--- src/rtl/md_issue_pkg.sv ---
`default_nettype none
// ============================================================================
//  Module      : md_issue_pkg
//  Description : Shared constants, types and the RV32M decode helper for the
//                mul/div issue stage.
//  Revision    : 1.0  initial release
// ============================================================================
package md_issue_pkg;

  // Register address width (x0..x127)
  localparam int ADDR_W = 7;

  // RV32M funct3 encodings
  localparam logic [2:0] F3_MUL    = 3'd0;
  localparam logic [2:0] F3_MULH   = 3'd1;
  localparam logic [2:0] F3_MULHSU = 3'd2;
  localparam logic [2:0] F3_MULHU  = 3'd3;
  localparam logic [2:0] F3_DIV    = 3'd4;
  localparam logic [2:0] F3_DIVU   = 3'd5;
  localparam logic [2:0] F3_REM    = 3'd6;
  localparam logic [2:0] F3_REMU   = 3'd7;

  // mul/div unit function codes
  localparam logic [7:0] FN_IDLE = 8'h00;
  localparam logic [7:0] FN_MACL = 8'h1C;
  localparam logic [7:0] FN_MACH = 8'h1D;
  localparam logic [7:0] FN_DIVQ = 8'h1E;
  localparam logic [7:0] FN_DIVR = 8'h1F;

  // control2 = {mac_init, rs1_sign, rs2_sign}
  localparam int C2_MAC_INIT = 2;
  localparam int C2_RS1_SIGN = 1;
  localparam int C2_RS2_SIGN = 0;

  typedef struct packed {
    logic [7:0] fn;
    logic [2:0] control2;
    logic       is_div;
  } md_dec_t;

  // Map an RV32M funct3 onto the mul/div unit's fn / control2 pair.
  // is_div marks every op that occupies a divider result-FIFO slot.
  function automatic md_dec_t md_decode(input logic [2:0] funct3);
    md_dec_t d;
    d.fn       = FN_IDLE;
    d.control2 = 3'b000;
    d.is_div   = 1'b0;
    case (funct3)
      F3_MUL: begin
        d.fn = FN_MACL;
        d.control2[C2_MAC_INIT] = 1'b1;
      end
      F3_MULH: begin
        d.fn = FN_MACH;
        d.control2[C2_MAC_INIT] = 1'b1;
        d.control2[C2_RS1_SIGN] = 1'b1;
        d.control2[C2_RS2_SIGN] = 1'b1;
      end
      F3_MULHSU: begin
        d.fn = FN_MACH;
        d.control2[C2_MAC_INIT] = 1'b1;
        d.control2[C2_RS1_SIGN] = 1'b1;
      end
      F3_MULHU: begin
        d.fn = FN_MACH;
        d.control2[C2_MAC_INIT] = 1'b1;
      end
      F3_DIV: begin
        d.fn     = FN_DIVQ;
        d.is_div = 1'b1;
        d.control2[C2_RS1_SIGN] = 1'b1;
        d.control2[C2_RS2_SIGN] = 1'b1;
      end
      F3_DIVU: begin
        d.fn     = FN_DIVQ;
        d.is_div = 1'b1;
      end
      F3_REM: begin
        d.fn     = FN_DIVR;
        d.is_div = 1'b1;
        d.control2[C2_RS1_SIGN] = 1'b1;
        d.control2[C2_RS2_SIGN] = 1'b1;
      end
      F3_REMU: begin
        d.fn     = FN_DIVR;
        d.is_div = 1'b1;
      end
      default: ;
    endcase
    return d;
  endfunction

endpackage
`default_nettype wire

--- src/rtl/md_scoreboard.sv ---
`default_nettype none
// ============================================================================
//  Module      : md_scoreboard
//  Description : Destination scoreboard for the mul/div unit. Tracks pending
//                destinations, which of them are divides, the number of
//                outstanding divides, and flags writebacks to idle registers.
//                Build option MD_WB_BYPASS_EN lets a same-cycle writeback
//                clear its address for the hazard lookup.
//  Revision    : 1.0  initial release
// ============================================================================
module md_scoreboard
  import md_issue_pkg::*;
#(
  parameter int NREG    = 128,
  parameter int MAX_DIV = 8
) (
  input  logic              clk,
  input  logic              reset,
  input  logic [ADDR_W-1:0] rs1_add_i,
  input  logic [ADDR_W-1:0] rs2_add_i,
  input  logic [ADDR_W-1:0] rd_add_i,
  input  logic              set_i,
  input  logic              set_div_i,
  input  logic              wb_en_i,
  input  logic [ADDR_W-1:0] wb_add_i,
  output logic              hazard_o,
  output logic              div_full_o,
  output logic              sb_err_o
);

  localparam logic [3:0] DIV_LIMIT = 4'(MAX_DIV);

  logic [NREG-1:0] pend_q,  pend_d;
  logic [NREG-1:0] isdiv_q, isdiv_d;
  logic [3:0]      div_cnt_q, div_cnt_d;
  logic            sb_err_q, sb_err_d;

  logic [NREG-1:0] wb_clear_mask;
  logic [NREG-1:0] pend_view;
  logic            div_inc;
  logic            div_dec;

`ifdef MD_WB_BYPASS_EN
  assign wb_clear_mask = wb_en_i ? ({{(NREG-1){1'b0}}, 1'b1} << wb_add_i) : '0;
`else
  assign wb_clear_mask = '0;
`endif

  // Bitmap seen by the hazard lookup (bypass removes the retiring address)
  assign pend_view = pend_q & ~wb_clear_mask;

  assign hazard_o = ((|rs1_add_i) & pend_view[rs1_add_i])
                  | ((|rs2_add_i) & pend_view[rs2_add_i])
                  | ((|rd_add_i)  & pend_view[rd_add_i]);

  assign div_full_o = (div_cnt_q == DIV_LIMIT);
  assign sb_err_o   = sb_err_q;

  // Counter is saturated at both ends so it cannot wrap on misuse
  assign div_inc = set_i & set_div_i & (div_cnt_q != DIV_LIMIT);
  assign div_dec = wb_en_i & isdiv_q[wb_add_i] & (div_cnt_q != 4'd0);

  // Next-state: writeback clears first, issue sets last so a same-cycle
  // set and clear of one address leaves it pending.
  always_comb begin
    pend_d    = pend_q;
    isdiv_d   = isdiv_q;
    div_cnt_d = div_cnt_q;
    sb_err_d  = sb_err_q;
    if (wb_en_i) begin
      pend_d[wb_add_i]  = 1'b0;
      isdiv_d[wb_add_i] = 1'b0;
      if (!pend_q[wb_add_i]) begin
        sb_err_d = 1'b1;
      end
    end
    if (set_i && (rd_add_i != '0)) begin
      pend_d[rd_add_i]  = 1'b1;
      isdiv_d[rd_add_i] = set_div_i;
    end
    case ({div_inc, div_dec})
      2'b10:   div_cnt_d = div_cnt_q + 4'd1;
      2'b01:   div_cnt_d = div_cnt_q - 4'd1;
      default: div_cnt_d = div_cnt_q;
    endcase
  end

  // Scoreboard state registers
  always_ff @(posedge clk) begin
    if (reset) begin
      pend_q    <= '0;
      isdiv_q   <= '0;
      div_cnt_q <= 4'd0;
      sb_err_q  <= 1'b0;
    end else begin
      pend_q    <= pend_d;
      isdiv_q   <= isdiv_d;
      div_cnt_q <= div_cnt_d;
      sb_err_q  <= sb_err_d;
    end
  end

endmodule
`default_nettype wire

--- src/rtl/md_issue.sv ---
`default_nettype none
// ============================================================================
//  Module      : md_issue
//  Description : Issue stage for the RV32M mul/div unit. Decodes funct3,
//                checks hazards against the destination scoreboard and
//                registers fn / control2 / operands / rd for the unit.
//                Build option MD_WB_BYPASS_EN forwards wb_data into the
//                operands and lets a dependent op issue in the writeback cycle.
//  Revision    : 1.0  initial release
// ============================================================================
module md_issue
  import md_issue_pkg::*;
#(
  parameter int NREG    = 128,
  parameter int MAX_DIV = 8
) (
  input  logic        clk,
  input  logic        reset,
  input  logic        pause,
  input  logic        in_valid,
  input  logic [2:0]  in_funct3,
  input  logic [6:0]  in_rs1_add,
  input  logic [6:0]  in_rs2_add,
  input  logic [6:0]  in_rd_add,
  input  logic [31:0] in_rs1,
  input  logic [31:0] in_rs2,
  input  logic        md_pause_next,
  input  logic        wb_en,
  input  logic [6:0]  wb_add,
  input  logic [31:0] wb_data,
  output logic        issue_stall,
  output logic [7:0]  md_fn,
  output logic [2:0]  md_control2,
  output logic [31:0] md_rs1,
  output logic [31:0] md_rs2,
  output logic [6:0]  md_rd_add,
  output logic        sb_err
);

  md_dec_t     dec;
  logic        hazard;
  logic        div_full;
  logic        accept;
  logic [31:0] rs1_val;
  logic [31:0] rs2_val;

  logic [7:0]  md_fn_q,   md_fn_d;
  logic [2:0]  md_c2_q,   md_c2_d;
  logic [31:0] md_rs1_q,  md_rs1_d;
  logic [31:0] md_rs2_q,  md_rs2_d;
  logic [6:0]  md_rd_q,   md_rd_d;

  assign dec = md_decode(in_funct3);

  assign issue_stall = in_valid & (hazard | md_pause_next | (dec.is_div & div_full));
  assign accept      = in_valid & ~issue_stall & ~pause;

`ifdef MD_WB_BYPASS_EN
  assign rs1_val = (wb_en && (wb_add == in_rs1_add) && (in_rs1_add != '0)) ? wb_data : in_rs1;
  assign rs2_val = (wb_en && (wb_add == in_rs2_add) && (in_rs2_add != '0)) ? wb_data : in_rs2;
`else
  logic unused_wb_data;
  assign unused_wb_data = ^wb_data;
  assign rs1_val = in_rs1;
  assign rs2_val = in_rs2;
`endif

  md_scoreboard #(
    .NREG    (NREG),
    .MAX_DIV (MAX_DIV)
  ) u_sb (
    .clk        (clk),
    .reset      (reset),
    .rs1_add_i  (in_rs1_add),
    .rs2_add_i  (in_rs2_add),
    .rd_add_i   (in_rd_add),
    .set_i      (accept),
    .set_div_i  (dec.is_div),
    .wb_en_i    (wb_en),
    .wb_add_i   (wb_add),
    .hazard_o   (hazard),
    .div_full_o (div_full),
    .sb_err_o   (sb_err)
  );

  // Output next-state: load on accept, hold while paused, else go idle
  always_comb begin
    md_fn_d  = md_fn_q;
    md_c2_d  = md_c2_q;
    md_rs1_d = md_rs1_q;
    md_rs2_d = md_rs2_q;
    md_rd_d  = md_rd_q;
    if (accept) begin
      md_fn_d  = dec.fn;
      md_c2_d  = dec.control2;
      md_rs1_d = rs1_val;
      md_rs2_d = rs2_val;
      md_rd_d  = in_rd_add;
    end else if (!pause) begin
      md_fn_d  = FN_IDLE;
      md_c2_d  = 3'b000;
    end
  end

  // Output registers toward the mul/div unit
  always_ff @(posedge clk) begin
    if (reset) begin
      md_fn_q  <= FN_IDLE;
      md_c2_q  <= 3'b000;
      md_rs1_q <= 32'd0;
      md_rs2_q <= 32'd0;
      md_rd_q  <= 7'd0;
    end else begin
      md_fn_q  <= md_fn_d;
      md_c2_q  <= md_c2_d;
      md_rs1_q <= md_rs1_d;
      md_rs2_q <= md_rs2_d;
      md_rd_q  <= md_rd_d;
    end
  end

  assign md_fn       = md_fn_q;
  assign md_control2 = md_c2_q;
  assign md_rs1      = md_rs1_q;
  assign md_rs2      = md_rs2_q;
  assign md_rd_add   = md_rd_q;

endmodule
`default_nettype wire

--- config.mk ---
export PLATFORM = ihp-sg13g2
export DESIGN_NAME = md_issue
export DESIGN_NICKNAME = d
export VERILOG_FILES = /design/src/rtl/md_issue_pkg.sv /design/src/rtl/md_scoreboard.sv /design/src/rtl/md_issue.sv
export SDC_FILE = /design/constraint.sdc
export NUM_CORES = 1
export LEC_CHECK = 0
export BUFFER_PORTS_ARGS = -buffer_cell sg13g2_buf_4
export CAP_MARGIN = 10
export CORE_MARGIN = 20
export CORE_UTILIZATION = 40
export CTS_CLUSTER_DIAMETER = 120
export DETAILED_ROUTE_END_ITERATION = 10
export GPL_ROUTABILITY_DRIVEN = 0
export MAX_ROUTING_LAYER = Metal4
export PLACE_DENSITY = 0.63
export SYNTH_ARGS = -nofsm -noshare
export SYNTH_HDL_FRONTEND = slang
export SYNTH_SLANG_ARGS = --single-unit
export TNS_END_PERCENT = 10
--- constraint.sdc ---
create_clock -name clk -period 6.66 [get_ports clk]
set_input_delay 1.665 -clock clk [delete_from_list [all_inputs] [get_ports clk]]
set_output_delay 1.665 -clock clk [all_outputs]
set_load 0.1 [all_outputs]
==> results of run 1 <==
[critical path, stage by stage]
cell     delay (ps)
buf_4           110
buf_1           200
buf_2           180
buf_1           250
mux2_1          220
nand2_1          40
a21oi_1          70
o21ai_1         140
and4_1          190
nand4_1         400
nor3_1          180
nor2b_1          60
buf_4           150
[layout by cell type (no fill, tap or decap), drive strengths merged, types with 11 or more instances in the layout]
cell / n
inv: 91
mux4: 69
dfrbpq: 338
nor3: 93
buf: 527
a21oi: 286
and2: 37
nand2: 157
a22oi: 102
mux2: 184
o21ai: 172
nor4: 15
nor2: 121
nor2b: 23
tiehi: 338
nand2b: 151
or2: 22
nand4: 55
a221oi: 11
nand3: 210
[layout make-up]
| type | count | area, sq um |
|---|---|---|
| multi-input cells | 1741 | 19500 |
| fillers | 5873 | 53900 |
| tie cells | 341 | 2470 |
| flip-flops and latches | 338 | 16600 |
| clock buffers | 59 | 2650 |
| clock inverters | 3 | 20.0 |
| inverters | 88 | 492 |
| repair buffers | 468 | 4720 |
[state kept, by name, indices dropped and copies added (netlist names)]
| name | cells |
|---|---|
| md_rs2 | 32 |
| md_fn | 3 |
| u_sb.isdiv_q | 128 |
| md_rs1 | 32 |
| md_control2 | 3 |
| u_sb.sb_err_o | 1 |
| u_sb.pend_q | 128 |
| md_rd_add | 7 |
| u_sb.div_cnt_q | 4 |
[cell families (layout without fill, tap and decap cells)]
| logic type | after synthesis | count (layout) | share of synthesized area, % |
|---|---|---|---|
| compound gates | 575 | 575 | 13.4 |
| buf+inv | 516 | 618 | 11.9 |
| flops | 338 | 338 | 40.4 |
| mux | 253 | 253 | 14.6 |
| xor+xnor | 1 | 1 | 0.0355 |
| simple gates | 912 | 912 | 19.7 |
| other cells | 2 | 341 | 0.0355 |
[through the flow]
stage | instance area, sq um | setup WS [ps]
6_report | 46400 | 1120
5_1_grt | 46400 | 994
4_1_cts | 46400 | 1150
3_5_place_dp | 43800 | 1160
3_3_place_gp | 43800 | 1150
2_1_floorplan | 43400 | 1720
[routing by layer]
metal / vias up / global-route usage (%) / part of all wire, % / wire length [um]
Metal1: 9892 / - / - / -
Metal4: 0 / 0.667 / 7.6 / 9030
Metal3: 1189 / 21.3 / 50 / 59500
Metal5: - / - / 0 / 0
Metal2: 10000 / 25.7 / 42 / 50300
[power groups by stage]
stage | combinational [mW] | sequential [mW] | clock, mW
finish | 0.419 | 2.77 | 1.93
global route | 0.442 | 2.77 | 2.01
CTS | 0.408 | 2.77 | 1.94
detailed placement | 0.407 | 2.80 | 0
global placement | 0.403 | 2.79 | 0
floorplan | 0.254 | 2.83 | 0
[final timing paths]
kind | endpoint
worst max register to register | u_sb.isdiv_q[24]
worst min-delay path | u_sb.isdiv_q[0]
worst min register to register | u_sb.isdiv_q[0]
worst max-delay path | issue_stall
==> results.toml, run 1 <==
[timing]
slew_violations = 0
tightest_slew_ps = 847
rsz0062_at_grt = "no"
finalHoldViolCount = 0
setup_viol_count_final = 0
fin_crit_sh_pct = 83.3
drv_fanout = 0
finClkSkew_ps = 10.2
fmax_mhz = 180
setup_tns_ps = 0
hold_ws_ps = 276
maxSlewHeadroom_pct = 66.2
period_needed_ps = 5540

[placed_design]
port_buffers = 181
dp.cells = 2976
dp_hpwl_um = 93600

[power]
switching_power_mw = 0.932
switching_share_pct = 18.2
p_int_mw = 4.19
pwr-share-comb_pct = 8.2
seqPwrFrac_pct = 54.1
leakagePower_nw = 3620
power_mw = 5.12
p_per_area_nw_per_um2 = 110
ir_drop_v = 0.00254
power.share.clock_pct = 37.7

[die]
nWellTaps = 0
initial_core_util_pct = 40.8
die_w_um = 360
die_h_um = 360
rows = 83
ios = 217
core_area_sq_um = 100000
die_area_sq_um = 130000

[cells_and_area]
area_growth_pct = 13.4
final-instance-count-excl-fill = 3038
nNetsFinal = 3164
drive_gt1_share_pct = 8.53
diodes = 0
fin_util_pct = 46.3

[worst_setup_path]
worst_ep_required_time_ps = 4990
critPathArrivalTime_ps = 3880
path_max_fanout = 8
ff2ff_setup_slack_ps = 3200
start_kind = "input pin"
reg2reg_depth = 12
crit_type = "input pin to primary output"
worstReg2RegStart = "u_sb.pend_q[44]"
crit_path_start = "in_rd_add[1]"
crit_path_end_kind = "primary output"

[synthesis]
yosysMostFrequentCell = "dfrbpq_1"
yosysWarnings = 1
synth.top_cell.area_share_pct = 40.4
synth.avg_cell_area_sq_um = 15.8
synthTopCellsByArea = "dfrbpq_1 (40%), mux2_1 (8.2%), mux4_1 (6.4%)"
yosys-top-cells-count = "dfrbpq_1 (338), buf_1 (301), a21oi_1 (286)"
synth-seq-cells = 338
seq_area_frac_synth_pct = 40.4
netlist-cell-type-count = 37
syn_inst = 2597
yosysTopAreaCell = "dfrbpq_1"
synthFlopType = "dfrbpq_1"
synthesis.area_sq_um = 40900

[cts]
clockBufferDepth = 3
clockRootBuffer = "buf_16"
postCtsSetupBuffers = 0
numCtsBuffers = 53
cts_max_level = 3
clk_latency_ps = 290
cts_hold_buf = 0
cts_tree = "built"
cts_sinks = 338
clk_pin_slew_ps = 20
cts_resized = 0

[global_routing]
grt-ovfl-total = 0
grt_pass1_vias = 21200
grtUsageTotal_pct = 16.3
grt_pass1_wl_um = 172000
grt_max_degree = 9
antenna_found_initial = 0

[hold_path]
whs_path_depth = 1
hold_start = "u_sb.isdiv_q[0]"
hold_class = "flip-flop to flip-flop"

[route]
routedWlPerCell_um = 39.1
drtPass1Iterations = 5
wirelength_um = 119000
via_per_inst = 6.94
via_count = 21100
drt_iter0_drc = 1805
drc = 0
ant_nets = 0

[flow_run]
max_cap_viol_count = 0

[run_status]
outcome = "finished, final reports clean"
No activity file was read; power rests on OpenSTA's default activity.
==> inputs of run 2 (changes only) <==
Clock period 6.66 ns to 5.4 ns, I/O delays scaled along.
==> results.toml, run 2 (synthesis results as in run 1) <==
[run_status]
outcome = "finished, final reports clean"

[worst_setup_path]
critPathArrivalTime_ps = 3390
crit_type = "input pin to primary output"
crit_path_end_kind = "primary output"
worst_ep_required_time_ps = 4050
path_max_fanout = 8
start_kind = "input pin"

[timing]
drv_fanout = 0
finClkSkew_ps = 8.66
finalHoldViolCount = 0
tightest_slew_ps = 898
fmax_mhz = 211
setup_tns_ps = 0
period_needed_ps = 4740
slew_violations = 0
maxSlewHeadroom_pct = 64.2
fin_crit_sh_pct = 87.7
rsz0062_at_grt = "no"
setup_viol_count_final = 0

[route]
routedWlPerCell_um = 39.3
drt_iter0_drc = 1669
via_count = 21200
ant_nets = 0
drtPass1Iterations = 5
drc = 0
wirelength_um = 120000
via_per_inst = 6.94

[cts]
cts_tree = "built"
clockBufferDepth = 3
cts_max_level = 3
clk_pin_slew_ps = 30
postCtsSetupBuffers = 0
cts_sinks = 338
clockRootBuffer = "buf_16"
cts_hold_buf = 0
cts_resized = 0
numCtsBuffers = 53
clk_latency_ps = 290

[hold_path]
hold_class = "flip-flop to flip-flop"

[global_routing]
grt_pass1_wl_um = 172000
grt_pass1_vias = 21100
antenna_found_initial = 0
grt-ovfl-total = 0
grtUsageTotal_pct = 16.4
grt_max_degree = 9

[cells_and_area]
diodes = 0
drive_gt1_share_pct = 8.64
nNetsFinal = 3178
area_growth_pct = 13.7
final_cell_mix = "dfrbpq_1 (338), tiehi (338), buf_1 (289)"
fin_area_sq_um = 46500
final.fill_count = 5946
top_regs = "u_sb.isdiv_q x128, u_sb.pend_q x128"

[die]
die_area_sq_um = 130000
die_h_um = 360
core_area_sq_um = 100000
die_w_um = 360
initial_core_util_pct = 40.8
ios = 217
rows = 83
nWellTaps = 0

[placed_design]
port_buffers = 181
post_dp_cell_area_sq_um = 43900
dp_hpwl_um = 94100

[power]
leakagePower_nw = 3600
power_mw = 6.31
p_per_area_nw_per_um2 = 136
ir_drop_v = 0.00288

[flow_run]
max_cap_viol_count = 0
-- run 2: stage by stage --
stage / hold slack [ps] / setup WS, ps / util (%) / std cells
final: 273 / 663 / 46.4 / 3054
after global routing: 295 / 536 / 46.4 / 3054
after CTS: 281 / 707 / 46.4 / 3054
after detailed placement: 273 / 671 / 43.8 / 2990
after global placement: 268 / 680 / 43.8 / 2990
after floorplan: 255 / 1090 / - / 2936
-- run 2: worst max-delay path, cell delays in order --
cell      delay (ps)
buf_4            110
buf_1            250
inv_2            230
buf_1            230
a21oi_1          130
a22oi_1           90
a221oi_1         190
nor4_1            70
or4_1            330
nor3_1           150
nor2b_1           80
buf_4            150
-- run 2: layer usage --
layer	wire [um]	vias up	track usage (%)	part of all wire (%)
Metal3	59900	1121	21.4	50
Metal4	8700	0	0.896	7.2
Metal1	-	9920	-	-
Metal2	51500	10100	25.8	43
Metal5	0	-	-	0
-- run 2: final timing paths --
kind | end | startpoint | depth (start not counted) | slack [ps]
min reg2reg | u_sb.isdiv_q[0] | u_sb.isdiv_q[0] | 1 | 270
max | issue_stall | in_rd_add[2] | 12 | 660
max reg2reg | u_sb.isdiv_q[37] | u_sb.pend_q[44] | 13 | 2300
min | u_sb.isdiv_q[0] | u_sb.isdiv_q[0] | 1 | 270
-- run 2: area by class of cell --
class / instances / area (sq um) / share of cell area (%)
clock inverter: 6 / 41.7 / 0.0897
sequential: 338 / 16600 / 35.6
multi-input combinational: 1741 / 19500 / 41.9
tie: 341 / 2470 / 5.32
inverter: 88 / 492 / 1.06
clock buffer: 58 / 2610 / 5.61
timing repair buffer: 482 / 4850 / 10.4
-- run 2: report_power, final --
group	internal (mW)	switching [mW]
logic	0.179	0.342
clock network	1.55	0.811
registers	3.41	0.00672
==> inputs of run 3 (changes only) <==
Settings changed: BUFFER_PORTS_ARGS -buffer_cell sg13g2_buf_4 to default, DONT_BUFFER_PORTS from default to 1, PLACE_DENSITY 0.63 to 0.55.
==> results.toml, run 3 (synthesis results as in run 1) <==
[die]
nWellTaps = 0
initial_core_util_pct = 40.8
ios = 217
rows = 83
die_area_sq_um = 130000
die_w_um = 360
die_h_um = 360
core_area_sq_um = 100000

[global_routing]
grt_pass1_vias = 19600
antenna_found_initial = 0
grt_max_degree = 342
grt_pass1_wl_um = 165000
grtUsageTotal_pct = 15.9
grt-ovfl-total = 0

[timing]
fin_crit_sh_pct = 83.3
fmax_mhz = 222
finalHoldViolCount = 0
setup_tns_ps = 0
slew_violations = 0
tightest_slew_ps = 793
rsz0062_at_grt = "no"
finClkSkew_ps = 11.8
drv_fanout = 0
setup_viol_count_final = 0
maxSlewHeadroom_pct = 68.4
hold_ws_ps = 273
period_needed_ps = 4500

[power]
p_per_area_nw_per_um2 = 142
leakagePower_nw = 3760
ir_drop_v = 0.00502
power_mw = 6.13

[cells_and_area]
multi_input_area_sq_um = 19500
final_cell_mix = "dfrbpq_1 (338), tiehi (338), a21oi_1 (286)"
drive_gt1_share_pct = 2.82
top_regs = "u_sb.isdiv_q x128, u_sb.pend_q x128"
final.fill_count = 6093
diodes = 0
regArea_sq_um = 16600
nNetsFinal = 2891
area_growth_pct = 5.29

[cts]
clk_pin_slew_ps = 20
postCtsSetupBuffers = 0
cts_resized = 0
clockRootBuffer = "buf_16"
cts_tree = "built"
cts_sinks = 338
cts_hold_buf = 0
numCtsBuffers = 52
cts_max_level = 3
clk_latency_ps = 290
clockBufferDepth = 3

[worst_setup_path]
critPathArrivalTime_ps = 3150
worst_ep_required_time_ps = 4050
start_kind = "input pin"
path_max_fanout = 30
crit_type = "input pin to primary output"
crit_path_end_kind = "primary output"
reg2reg_depth = 14

[route]
via_per_inst = 7.15
ant_nets = 0
drt_iter0_drc = 1663
wl_metal2_um = 51300
metal3WireLength_um = 58800
wirelength_um = 117000
top_layer = "Metal4"
dr_wl_metal4_um = 6890
routedWlPerCell_um = 42.3
via_count = 19800
drc = 0
drtPass1Iterations = 5

[placed_design]
port_buffers = 0
dp_hpwl_um = 87100

[run_status]
outcome = "finished, final reports clean"

[hold_path]
whs_path_depth = 1
hold_class = "flip-flop to flip-flop"

[flow_run]
max_cap_viol_count = 0
run 3: metal layers:
layer / up-vias / track usage, %
Metal1: 9318 / -
Metal2: 9490 / 24.9
Metal3: 953 / 20.9
Metal4: 0 / 0.550
Metal5: - / -
run 3: metrics by stage:
step	cells	util (%)	cell area (sq um)	setup WS (ps)
after floorplan	2936	-	43400	1090
after global placement	2704	40.4	40500	859
after detailed placement	2704	40.4	40500	858
after CTS	2763	43.0	43100	855
after global routing	2763	43.0	43100	695
final	2763	43.0	43100	900
run 3: area by class of cell:
type | instances | area share [%]
clock buffers | 57 | 6.00
clock inverters | 2 | 0.0421
multi-input cells | 1741 | 45.3
flip-flops and latches | 338 | 38.4
repair buffers | 196 | 3.40
tie cells | 341 | 5.74
inverters | 88 | 1.14
run 3: worst paths after layout:
path / from / end / slack (ps)
worst min register to register: u_sb.isdiv_q[0] / u_sb.isdiv_q[0] / 270
worst min-delay path: u_sb.isdiv_q[0] / u_sb.isdiv_q[0] / 270
worst max register to register: u_sb.pend_q[46] / u_sb.isdiv_q[109] / 2280
worst max-delay path: in_rd_add[0] / issue_stall / 900
run 3: worst max-delay path, cell delays in order:
cell	delay [ps]
inv_4	40
buf_1	220
mux4_1	300
nand3b_1	100
a22oi_1	120
and4_1	220
nand4_1	330
nor3_1	180
nor2b_1	60
buf_2	200
run 3: power breakdown:
part           switching [mW]  internal, mW
combinational           0.196         0.117
clock                   0.805          1.54
sequential             0.0594          3.41
total                    1.06          5.07
